==> config.mk <==
export PLATFORM = asap7
export DESIGN_NAME = matrix_load_ctrl
export DESIGN_NICKNAME = d
export VERILOG_FILES = /design/src/rtl/matrix_pkg.sv /design/src/rtl/matrix_elem_counter.sv /design/src/rtl/matrix_load_ctrl.sv
export SDC_FILE = /design/constraint.sdc
export NUM_CORES = 1
export LEC_CHECK = 0
export BUFFER_PORTS_ARGS = -buffer_cell BUFx2_ASAP7_75t_R
export CAP_MARGIN = 10
export CORE_MARGIN = 1
export CORE_UTILIZATION = 55
export CORNER = TC
export CTS_BUF_LIST = BUFx8_ASAP7_75t_R
export CTS_CLUSTER_DIAMETER = 25
export CTS_CLUSTER_SIZE = 14
export DETAILED_ROUTE_END_ITERATION = 7
export HOLD_SLACK_MARGIN = 12.0
export PLACE_DENSITY_LB_ADDON = 0.05
export SYNTH_ARGS = -nofsm -noshare
export SYNTH_HDL_FRONTEND = slang
export SYNTH_HIERARCHICAL = 1
export SYNTH_MINIMUM_KEEP_SIZE = 0
export SYNTH_SLANG_ARGS = --single-unit
==> constraint.sdc <==
# times in ps, capacitances in fF
create_clock -name clk -period 570 [get_ports clk]
set_input_delay 114 -clock clk [delete_from_list [all_inputs] [get_ports clk]]
set_output_delay 114 -clock clk [all_outputs]
set_load 0.5 [all_outputs]
==> src/rtl/matrix_pkg.sv <==
// Shared types and constants for the matrix load sequencer and datapath.
package matrix_pkg;

   localparam int DEFAULT_DIM    = 2;
   localparam int DEFAULT_DATA_W = 8;

   localparam logic OPERAND_A = 1'b0;
   localparam logic OPERAND_B = 1'b1;

   typedef enum logic [2:0] {
      ST_IDLE   = 3'd0,
      ST_LOAD_A = 3'd1,
      ST_LOAD_B = 3'd2,
      ST_START  = 3'd3,
      ST_WAIT   = 3'd4,
      ST_FIN    = 3'd5
   } state_e;

   // Index width for n elements, never narrower than one bit.
   function automatic int idx_width(input int n);
      return (n > 1) ? $clog2(n) : 1;
   endfunction

endpackage

==> src/rtl/matrix_elem_counter.sv <==
// Modulo-N element counter with enable, clear and a wrap flag on the last step.
module matrix_elem_counter #(
   parameter int N = 4,
   parameter int W = 2
) (
   input  logic         clk,
   input  logic         rst_n,
   input  logic         en_i,
   input  logic         clr_i,
   output logic [W-1:0] count_o,
   output logic         wrap_o
);

   logic [W-1:0] count_q, count_d;

   assign wrap_o  = en_i && (count_q == W'(N - 1));
   assign count_o = count_q;

   always_comb begin
      count_d = count_q;
      if (clr_i || wrap_o) begin
         count_d = '0;
      end else if (en_i) begin
         count_d = count_q + W'(1);
      end
   end

   always_ff @(posedge clk or negedge rst_n) begin
      if (!rst_n) begin
         count_q <= '0;
      end else begin
         count_q <= count_d;
      end
   end

endmodule

==> src/rtl/matrix_load_ctrl.sv <==
// Streams operand A then B into the matrix datapath, starts compute, reports done.
// Optional WAIT watchdog with err output: define MATRIX_LOAD_CTRL_TIMEOUT_EN.
module matrix_load_ctrl
   import matrix_pkg::*;
#(
   parameter int DIM    = DEFAULT_DIM,
   parameter int DATA_W = DEFAULT_DATA_W,
   parameter int IDX_W  = idx_width(DIM * DIM)
`ifdef MATRIX_LOAD_CTRL_TIMEOUT_EN
   ,
   parameter int TIMEOUT = 255
`endif
) (
   input  logic              clk,
   input  logic              rst_n,
   input  logic              go_i,
   input  logic              in_valid_i,
   input  logic [DATA_W-1:0] in_data_i,
   output logic              in_ready_o,
   output logic              wr_en_o,
   output logic              wr_sel_o,
   output logic [IDX_W-1:0]  wr_addr_o,
   output logic [DATA_W-1:0] wr_data_o,
   output logic              mul_start_o,
   input  logic              mul_done_i,
   output logic              busy_o,
`ifdef MATRIX_LOAD_CTRL_TIMEOUT_EN
   output logic              err_o,
`endif
   output logic              done_o
);

   state_e             state_q;
   logic               wr_en_q, wr_sel_q, mul_start_q, busy_q, done_q;
   logic [IDX_W-1:0]   wr_addr_q;
   logic [DATA_W-1:0]  wr_data_q;
   logic               accept, cnt_clr, cnt_wrap;
   logic [IDX_W-1:0]   cnt;

`ifdef MATRIX_LOAD_CTRL_TIMEOUT_EN
   localparam int TMO_W = (TIMEOUT > 1) ? $clog2(TIMEOUT) : 1;
   logic [TMO_W-1:0]   tmo_q;
   logic               err_q;
   assign err_o = err_q;
`endif

   assign in_ready_o = (state_q == ST_LOAD_A) || (state_q == ST_LOAD_B);
   assign accept     = in_valid_i && in_ready_o;
   assign cnt_clr    = (state_q == ST_IDLE) && go_i;

   matrix_elem_counter #(
      .N (DIM * DIM),
      .W (IDX_W)
   ) u_elem_counter (
      .clk     (clk),
      .rst_n   (rst_n),
      .en_i    (accept),
      .clr_i   (cnt_clr),
      .count_o (cnt),
      .wrap_o  (cnt_wrap)
   );

   always_ff @(posedge clk or negedge rst_n) begin
      if (!rst_n) begin
         state_q     <= ST_IDLE;
         wr_en_q     <= 1'b0;
         wr_sel_q    <= OPERAND_A;
         wr_addr_q   <= '0;
         wr_data_q   <= '0;
         mul_start_q <= 1'b0;
         busy_q      <= 1'b0;
         done_q      <= 1'b0;
`ifdef MATRIX_LOAD_CTRL_TIMEOUT_EN
         tmo_q       <= '0;
         err_q       <= 1'b0;
`endif
      end else begin
         wr_en_q     <= accept;
         mul_start_q <= 1'b0;
         done_q      <= 1'b0;
`ifdef MATRIX_LOAD_CTRL_TIMEOUT_EN
         err_q       <= 1'b0;
`endif
         if (accept) begin
            wr_data_q <= in_data_i;
            wr_addr_q <= cnt;
            wr_sel_q  <= (state_q == ST_LOAD_B) ? OPERAND_B : OPERAND_A;
         end
         case (state_q)
            ST_IDLE: begin
               if (go_i) begin
                  state_q <= ST_LOAD_A;
                  busy_q  <= 1'b1;
               end
            end
            ST_LOAD_A: if (cnt_wrap) state_q <= ST_LOAD_B;
            ST_LOAD_B: if (cnt_wrap) state_q <= ST_START;
            ST_START: begin
               // The final B write is on the bus now; start lands right after it.
               mul_start_q <= 1'b1;
               state_q     <= ST_WAIT;
`ifdef MATRIX_LOAD_CTRL_TIMEOUT_EN
               tmo_q       <= '0;
`endif
            end
            ST_WAIT: begin
               if (mul_done_i) begin
                  state_q <= ST_FIN;
                  done_q  <= 1'b1;
`ifdef MATRIX_LOAD_CTRL_TIMEOUT_EN
               end else if (tmo_q == TMO_W'(TIMEOUT - 1)) begin
                  state_q <= ST_FIN;
                  done_q  <= 1'b1;
                  err_q   <= 1'b1;
               end else begin
                  tmo_q   <= tmo_q + TMO_W'(1);
`endif
               end
            end
            ST_FIN: begin
               state_q <= ST_IDLE;
               busy_q  <= 1'b0;
            end
            default: begin
               state_q <= ST_IDLE;
               busy_q  <= 1'b0;
            end
         endcase
      end
   end

   assign wr_en_o     = wr_en_q;
   assign wr_sel_o    = wr_sel_q;
   assign wr_addr_o   = wr_addr_q;
   assign wr_data_o   = wr_data_q;
   assign mul_start_o = mul_start_q;
   assign busy_o      = busy_q;
   assign done_o      = done_q;

endmodule
======== After elaboration in Yosys (flattened, before gate mapping) ========
Index checks and enable logic that the tools add are counted.
storage, ports and cells
  register bits ........................... 20
  output and inout port bits .............. 16
  logic and storage cells ................. 43
operators by class
  add/subtract/negate cells ............... 1
  equality and inequality tests ........... 9
  multiplexer cells ....................... 13
  bitwise gates (word level) .............. 1
  reductions and logical operators ........ 10
operators with widths
  kind                   count
  $pmux W3 S5            1
  $mux W3                4
  $eq A3 B2 Y1 const B   2
  $mux W1                5
  $mux W2                2
  $ne A2 B1 Y1 const B   2
  $ne A2 B2 Y1 const B   2
  $reduce_and A4 Y1      1
  $reduce_or A4 Y1       1
  $eq A3 B1 Y1 const B   1
  $eq A3 B3 Y1 const B   1
  $logic_and A1 B1 Y1    3
  $logic_not A3 Y1       1
  $add A2 B1 Y2 const B  1
  $eq A2 B2 Y1 const B   1
  $logic_or A1 B1 Y1     2
  $pmux W1 S2            1
  $reduce_and A2 Y1      1
  $reduce_bool A2 Y1     1
  $not A1 Y1             1

======== Depth between registers and ports, before layout ========
Gate-level depths: netlist (run 1).
  depth after elaboration ................. 6
  mapped depth ............................ 10

======== Modules after synthesis ========
Netlist (run 1), hierarchy kept.
by module, submodules not included
  module               instances  cells each  area an instance (um^2)  sequential area each (um^2)
  matrix_load_ctrl     1          88          12.728                   6.823
  matrix_elem_counter  1          11          1.866                    0.758

======== Worst setup path before layout (run 1) ========
Ideal clock, no wire load.
  path type ............................... input -> register
  start point ............................. input port in_valid_i
  end point ............................... register state_q[0]
  library setup time ...................... 23.2 ps
  arrival ................................. 276.7 ps
  data required time ...................... 546.8 ps
  path slack .............................. 270.1 ps
  stages on the path ...................... 8
  path buffers ............................ 2
  cells stage by stage .................... AND2x4 -> NAND2x1 -> BUFx6f -> INVx1 -> AND3x1 -> BUFx6f -> OR4x1 -> OAI21x1
on the way
  cells in the longest elaborated chain, start to end .. 4
RTL lines
  what                             line                       text
  from (decl)                      matrix_load_ctrl.sv:17     input logic in_valid_i,
  $logic_and A1 B1 Y1 (*)          matrix_load_ctrl.sv:48     assign accept = in_valid_i && in_ready_o;
  named net accept                 matrix_load_ctrl.sv:37     logic accept, cnt_clr, cnt_wrap;
  $logic_and A1 B1 Y1 (*)          matrix_elem_counter.sv:16  assign wrap_o = en_i && (count_q == W'(N - 1));
  named net cnt_wrap               matrix_load_ctrl.sv:37
  $ne A2 B1 Y1 (no line)           n/a
  $reduce_and A4 Y1 (no line) (*)  n/a
  to (signal assigned)             matrix_load_ctrl.sv:65     state_q <= ST_IDLE;
  to (signal assigned)             matrix_load_ctrl.sv:92     state_q <= ST_LOAD_A;
  to (signal assigned)             matrix_load_ctrl.sv:96     ST_LOAD_A: if (cnt_wrap) state_q <= ST_LOAD_B;
  to (decl)                        matrix_load_ctrl.sv:33     state_e state_q;
The timed path passes the listed nets; every way through them passes the cells marked *.
A chain may end at the register's enable or synchronous reset.

======== Worst setup path after layout (run 1) ========
  start point ............................. register state_q[0]
  end point ............................... output port in_ready_o
on the way
  cells in the longest elaborated chain, start to end .. 2
RTL lines
  what                                                 line                    text
  $eq A3 B1 Y1 / $eq A3 B2 Y1 (equally long branches)  matrix_load_ctrl.sv:47  assign in_ready_o = (state_q == ST_LOAD_A) || (state_q == ST_LOAD_B);
  $logic_or A1 B1 Y1 (*)                               matrix_load_ctrl.sv:47
  to (decl)                                            matrix_load_ctrl.sv:19  output logic in_ready_o,
Every way passes the cells marked *; elsewhere a longest branch is shown, timed or not.

==> summary.md, run 1 <==
| Metric | Value |
|---|---|
| CP max stage delay | `roughly 90 ps` |
| Nature of the critical path startpoint | `register` |
| GP Congestion | `0.501` |
| Final setup fails | `0` |
| Final hold violation count | `0` |
| Flops & latches, synth | `20` |
| Setup TNS | `0 ps` |
| 1st-iter DRT viols | `42` |
| Pwr Density | `10,300 mW/mm^2` |
| # port buffers | `28` |
| CTS Hold Bufs | `0` |
| Skew-Pair Late Insertion Delay | `between 40 and 50 ps` |
| Top post-synthesis cells by area | `DFFASRHQNx1, AND3x1, AO21x2` |
| Leakage power | `11.9 nW` |
| RR Startpoint | `state_q[1]` |
| Slew HR | `approximately three quarters` |
| Vias in the first global route | `972` |
| First-pass GRT wire length | `420 um` |
| Die Y-Extent | `just over 7 um` |
| Core Area | `between 20 and 25 sq um` |
| Avg WL per Cell | `1.33 um` |
| Overflow after GRT | `0` |
| Critical R2R Capture | `state_q[0]` |
| Ys Warns | `33` |
| Post-CTS resize count | `0` |
| Post-DRT Antenna Nets | `0` |
| Layout filler cell count | `between 100 and 150` |
| Hold Crit Class | `reg -> reg` |
| Fin crit share | `between 60% and 70%` |
| Largest net degree at the start of global routing | `21` |
| Share of cells above drive strength 1 | `36.6%` |
| M2 wire length | `85 um` |
| Placed cell count | `around 170` |
| Net count reported at finish | `~160` |
| Initial Util | `59.2%` |
| CTS Buf Count | `3` |
| Root Buffer | `BUFx8` |
| Register-to-register setup slack | `213 ps` |
| Seq/Total Area, Yosys | `51.9%` |
| N_diodes | `0` |
| Top cell type's share of synthesized area | `between 50% and 60%` |
| Via count | `977` |
| Fmax achieved | `between 2000 and 3000 MHz` |
| Synth Area per Inst | `roughly 0.15 sq um` |
| Post-route DRC violation count | `0` |
| Cell variety after synth | `24` |
| Max-cap check violation count | `0` |
| Post-layout min period | `~360 ps` |
| Wire length on M4 | `about 26 um` |
| Pins Over Slew Limit | `0` |
| CTS tree | `done` |
| CTS sink cnt | `20` |
| Count of buffer and inverter cells on the critical path | `1` |
| DRT Pass-1 Iters | `2` |
| Synth Instances | `just under 100` |
| Vias/cell | `5.49` |
| WP data required | `456 ps` |
| Arrival time of the worst setup path | `around 250 ps` |
| DP HPWL | `between 150 and 200 um` |
| Postcts setup bufs | `0` |
| Measured slew at the worst slew-check pin | `84.4 ps` |
| Worst R2R Path Depth | `6` |
| RSZ-0062 raised after global routing | `false` |
| IO Count | `29` |
| Die ar. | `51.1 sq um` |
| Critical path's slowest cell | `DFFASRHQNx1` |
| Status | `complete, no violations` |
| Worst Path Max Fanout | `12` |
| Mapped Area | `between 10 and 15 sq um` |
| CP cell instances | `XOR2x1, AND2x2, BUFx2` |
| Clk_skew | `1.60 ps` |
| Clock slew at reported path FFs | `about 15 ps` |
| Post-synth top area cell | `DFFASRHQNx1` |
| Syn-to-layout area delta | `25.2%` |
| Final Non-Filler Cells | `around 180` |
| Top delay family on crit path | `flip-flops` |
| Num rows | `18` |
| Die width | `around 7.2 um` |
| Worst path depth | `3` |
| CTS Buffer Depth | `2` |
| Htree depth | `1` |
| Total track usage | `roughly 6.5%` |
| DR WL M3 | `between 100 and 150 um` |
| CP startpoint | `state_q[0]` |
| Total Routed Length | `~240 um` |
| Peak VDD IR | `around 4.7 mV` |
| CP endpoint | `in_ready_o` |
| Worst setup EP type | `primary output` |
| WS Path Type | `reg -> out` |
[power by group]
group	total, mW	leakage, nW	switching, mW	internal [mW]
clock network	0.0367	0.955	0.0130	0.0238
registers	0.0711	3.30	0.0114	0.0596
logic	0.0810	7.62	0.0379	0.0431
[synthesized netlist by cell type (all sizes together)]
master,number
AO32,1
AOI21,2
AO21,12
OA21,2
AND4,2
INV,22
OR2,1
TIEHI,2
NOR3,1
NAND2,4
NOR2,1
OAI21,1
AND3,14
XOR2,2
DFFASRHQN,20
OR4,1
BUF,7
AND2,3
OA211,1
[state kept, by name, indices dropped and copies added, names as in the netlist]
register / flops
busy_o: 1
u_elem_counter/count_o: 2
wr_addr_o: 2
state_q: 3
done_o: 1
mul_start_o: 1
wr_data_o: 8
wr_sel_o: 1
wr_en_o: 1
[per-layer routing]
layer	vias up	GRT usage, %	part of all wire (%)
M1	371	-	-
M3	72	13.0	47
M2	514	13.7	36
M5	0	2.79	5.9
M6	0	0	0
M4	20	2.56	11
M7	-	0	0
[area by class of cell]
| class | count | area, sq um | share of cell area, % |
|---|---|---|---|
| flip-flops and latches | 20 | 7.58 | 41.5 |
| multi-input cells | 48 | 4.97 | 27.2 |
| repair buffers | 28 | 2.04 | 11.2 |
| inverters | 22 | 1.05 | 5.75 |
| well taps | 36 | 1.05 | 5.75 |
| tie cells | 20 | 0.875 | 4.79 |
| clock buffers | 4 | 0.700 | 3.83 |
[cells by family (layout without fill, tap and decap cells)]
| group | after synthesis | after routing | synth area share [%] |
|---|---|---|---|
| compound gates | 19 | 19 | 13.5 |
| flops | 20 | 20 | 51.9 |
| other cells | 2 | 20 | 0.599 |
| xor+xnor | 2 | 2 | 2.30 |
| buf+inv | 29 | 54 | 13.4 |
| simple gates | 27 | 27 | 18.3 |
[worst register-to-register path: stages, from the launching register on]
cell,delay [ps]
DFFASRHQNx1,91
XOR2x1,54
NAND2x1,61
INVx1,37
AND3x1,40
OR4x1,46
OAI21x1,10
[cells in the final DEF (no fill, tap or decap), types with 2 or more instances in the layout]
cell type    netlist  final
INVx1             20     20
AND3x1            14     14
BUFx8              0      4
AO21x2             9      9
DFFASRHQNx1       20     20
AND4x1             2      2
NAND2x1            4      4
BUFx2              0     28
TIEHIx1            2     20
INVx4              2      2
AO21x1             3      3
AOI21x1            2      2
OA21x2             2      2
AND2x2             2      2
[worst min-delay path by stage]
stage / slack, ps / cells after the start / end / start
final: 72 / 2 / wr_data_o[2] / wr_data_o[2]
after global routing: 74 / 2 / wr_addr_o[0] / wr_addr_o[0]
after CTS: 72 / 2 / wr_data_o[2] / wr_data_o[2]
after detailed placement: 72 / 2 / wr_data_o[2] / wr_data_o[2]
after global placement: 72 / 2 / wr_data_o[2] / wr_data_o[2]
after floorplan: 69 / 2 / wr_data_o[2] / wr_data_o[2]
[metrics by stage]
stage / hold slack, ps / utilization [%] / instance area [sq um] / total power, mW / setup slack [ps]
final: 71.9 / 74.1 / 18.3 / 0.189 / 207
after global routing: 74.0 / 74.1 / 18.3 / 0.197 / 196
after CTS: 72.0 / 74.1 / 18.3 / 0.190 / 206
after detailed placement: 72.0 / 71.2 / 17.6 / 0.154 / 208
after global placement: 72.2 / 71.2 / 17.6 / 0.153 / 219
after floorplan: 68.7 / - / 15.4 / 0.142 / 270
No activity file was read; power rests on OpenSTA's default activity.
==> run 2: changes to the inputs <==
--- a/config.mk
+++ b/config.mk
@@ -8,7 +8,7 @@
 export BUFFER_PORTS_ARGS = -buffer_cell BUFx2_ASAP7_75t_R
 export CAP_MARGIN = 10
 export CORE_MARGIN = 1
-export CORE_UTILIZATION = 55
+export CORE_UTILIZATION = 49
 export CORNER = TC
 export CTS_BUF_LIST = BUFx8_ASAP7_75t_R
 export CTS_CLUSTER_DIAMETER = 25
==> constraint.sdc (replaced) <==
# times in ps, capacitances in fF
create_clock -name clk -period 330 [get_ports clk]
set_input_delay 66 -clock clk [delete_from_list [all_inputs] [get_ports clk]]
set_output_delay 66 -clock clk [all_outputs]
set_load 0.5 [all_outputs]
==> summary.md, run 2 (same netlist as run 1, synthesis figures left out) <==
| Metric | Value |
|---|---|
| Seq. cell area | `between 7 and 8 sq um` |
| RSZ-0062 raised after global routing | `false` |
| Setup TNS | `0 ps` |
| DP HPWL | `189 um` |
| RR Startpoint | `state_q[1]` |
| Root Buffer | `BUFx8` |
| Worst setup EP type | `primary output` |
| Die Y-Extent | `roughly 7.5 um` |
| Leakage power | `roughly 12 nW` |
| Arrival time of the worst setup path | `219 ps` |
| Count of buffer and inverter cells on the critical path | `2` |
| WP data required | `about 260 ps` |
| Die ar. | `about 56 sq um` |
| Avg WL per Cell | `1.33 um` |
| Net count reported at finish | `161` |
| Commonest non-fill, non-tap cells in the layout | `BUFx2, INVx1, DFFASRHQNx1, TIEHIx1, AND3x1` |
| Skew-Pair Late Insertion Delay | `roughly 44 ps` |
| Clk_skew | `~1.8 ps` |
| Overflow after GRT | `0` |
| Vias/cell | `between 5 and 6` |
| Layout filler cell count | `162` |
| CP cell instances | `XOR2x1, BUFx3, AND2x2, BUFx2` |
| Fmax achieved | `roughly 3500 MHz` |
| Multi-input gate area | `slightly below 5 sq um` |
| Vias in the first global route | `around 900` |
| Postcts setup bufs | `0` |
| First-pass GRT wire length | `around 410 um` |
| Pins Over Slew Limit | `0` |
| 1st-iter DRT viols | `31` |
| Post-CTS resize count | `0` |
| Core Area | `between 20 and 30 sq um` |
| Register-to-register setup slack | `76 ps` |
| Final setup fails | `0` |
| Fin util | `roughly two thirds` |
| Initial Util | `a little over half` |
| Die width | `7.46 um` |
| Post-layout min period | `between 200 and 300 ps` |
| Max-cap check violation count | `0` |
| Largest net degree at the start of global routing | `21` |
| Final hold violation count | `0` |
| CTS Buf Count | `3` |
| Critical path's slowest cell | `DFFASRHQNx1` |
| Share of cells above drive strength 1 | `a little under two fifths` |
| Post-route DRC violation count | `0` |
| GP Congestion | `between 0.4 and 0.5` |
| Status | `complete, no violations` |
| IO Count | `29` |
| Num rows | `19` |
| Measured slew at the worst slew-check pin | `~86 ps` |
| Htree depth | `1` |
| Fin crit share | `between 80% and 90%` |
| Nature of the critical path startpoint | `register` |
| Pre-CTS setup slack | `around 66 ps` |
| CP max stage delay | `~70 ps` |
| Syn-to-layout area delta | `27.4%` |
| Clock slew at reported path FFs | `14 ps` |
| Worst Path Max Fanout | `11` |
| Via count | `roughly 970` |
| WS Path Type | `reg -> out` |
| Peak VDD IR | `between 10 and 15 mV` |
| Top delay family on crit path | `flip-flops` |
| CTS sink cnt | `20` |
| Total Routed Length | `245 um` |
| PnR worst setup slack | `approximately 45 ps` |
| DRT Pass-1 Iters | `2` |
| Critical R2R Capture | `state_q[0]` |
| Final Non-Filler Cells | `between 150 and 200` |
| Max FFs per register | `8` |
| Most common cell after layout, fill and taps aside | `BUFx2` |
| CTS Hold Bufs | `0` |
| # port buffers | `28` |
| Hold Crit Class | `in -> async` |
| Placed cell count | `approximately 180` |
| Total track usage | `under 10%` |
| Slew HR | `73.2%` |
| CTS tree | `done` |
| N_diodes | `0` |
| Worst R2R Path Depth | `6` |
| Post-DRT Antenna Nets | `0` |
| Pwr Density | `roughly 18,000 mW/mm^2` |
| CTS Buffer Depth | `2` |
==> run 2: cell types whose count changed in the layout (fill, tap and decap cells not counted), sizes merged <==
cell,before,now
BUF,32,36
==> run 2: cell type report <==
cell class,count,share of cell area (%)
repair buffers,33,13.3
inverters,22,5.65
multi-input cells,48,26.7
well taps,38,5.96
flip-flops and latches,20,40.8
tie cells,20,4.71
clock buffers,3,2.82
==> run 2: worst reg2reg max path, delay by kind of cell, from the launching register on <==
kind	cells	stage delay, ps
and+or+nand+nor	3	103
AOI/OAI and AO/OA	1	9
xor gates and xnor gates	1	34
DFF	1	68
buffers and inverters	1	21
==> run 2: worst max path at each step <==
stage,start,to,slack [ps],cells past startpoint
2_1_floorplan,state_q[0],state_q[0],44,9
3_3_place_gp,in_valid_i,state_q[0],70,8
3_5_place_dp,in_valid_i,state_q[0],66,8
4_1_cts,state_q[1],in_ready_o,46,4
5_1_grt,state_q[1],in_ready_o,38,4
6_report,state_q[1],in_ready_o,45,4
==> run 2: report_power, final <==
part,total [mW],switching (mW),internal (mW)
Combinational,0.159,0.0757,0.0830
Clock,0.0512,0.0202,0.0310
Sequential,0.116,0.0127,0.103
==> run 2: layer usage <==
layer	vias to the layer above	track usage, %	wire length (um)
M1	380	-	-
M2	512	13.0	90
M3	67	10.7	120
M4	15	1.88	24
M5	0	2.00	11
M6	0	0	0
M7	-	0	0
==> run 2: per-stage QoR <==
step,hold WS (ps),area [sq um],power [mW]
2_1_floorplan,44.8,15.4,0.246
3_5_place_dp,70.0,18.1,0.276
6_report,31.2,18.6,0.326
5_1_grt,32.8,18.6,0.339
4_1_cts,33.2,18.6,0.328
3_3_place_gp,70.7,18.1,0.275
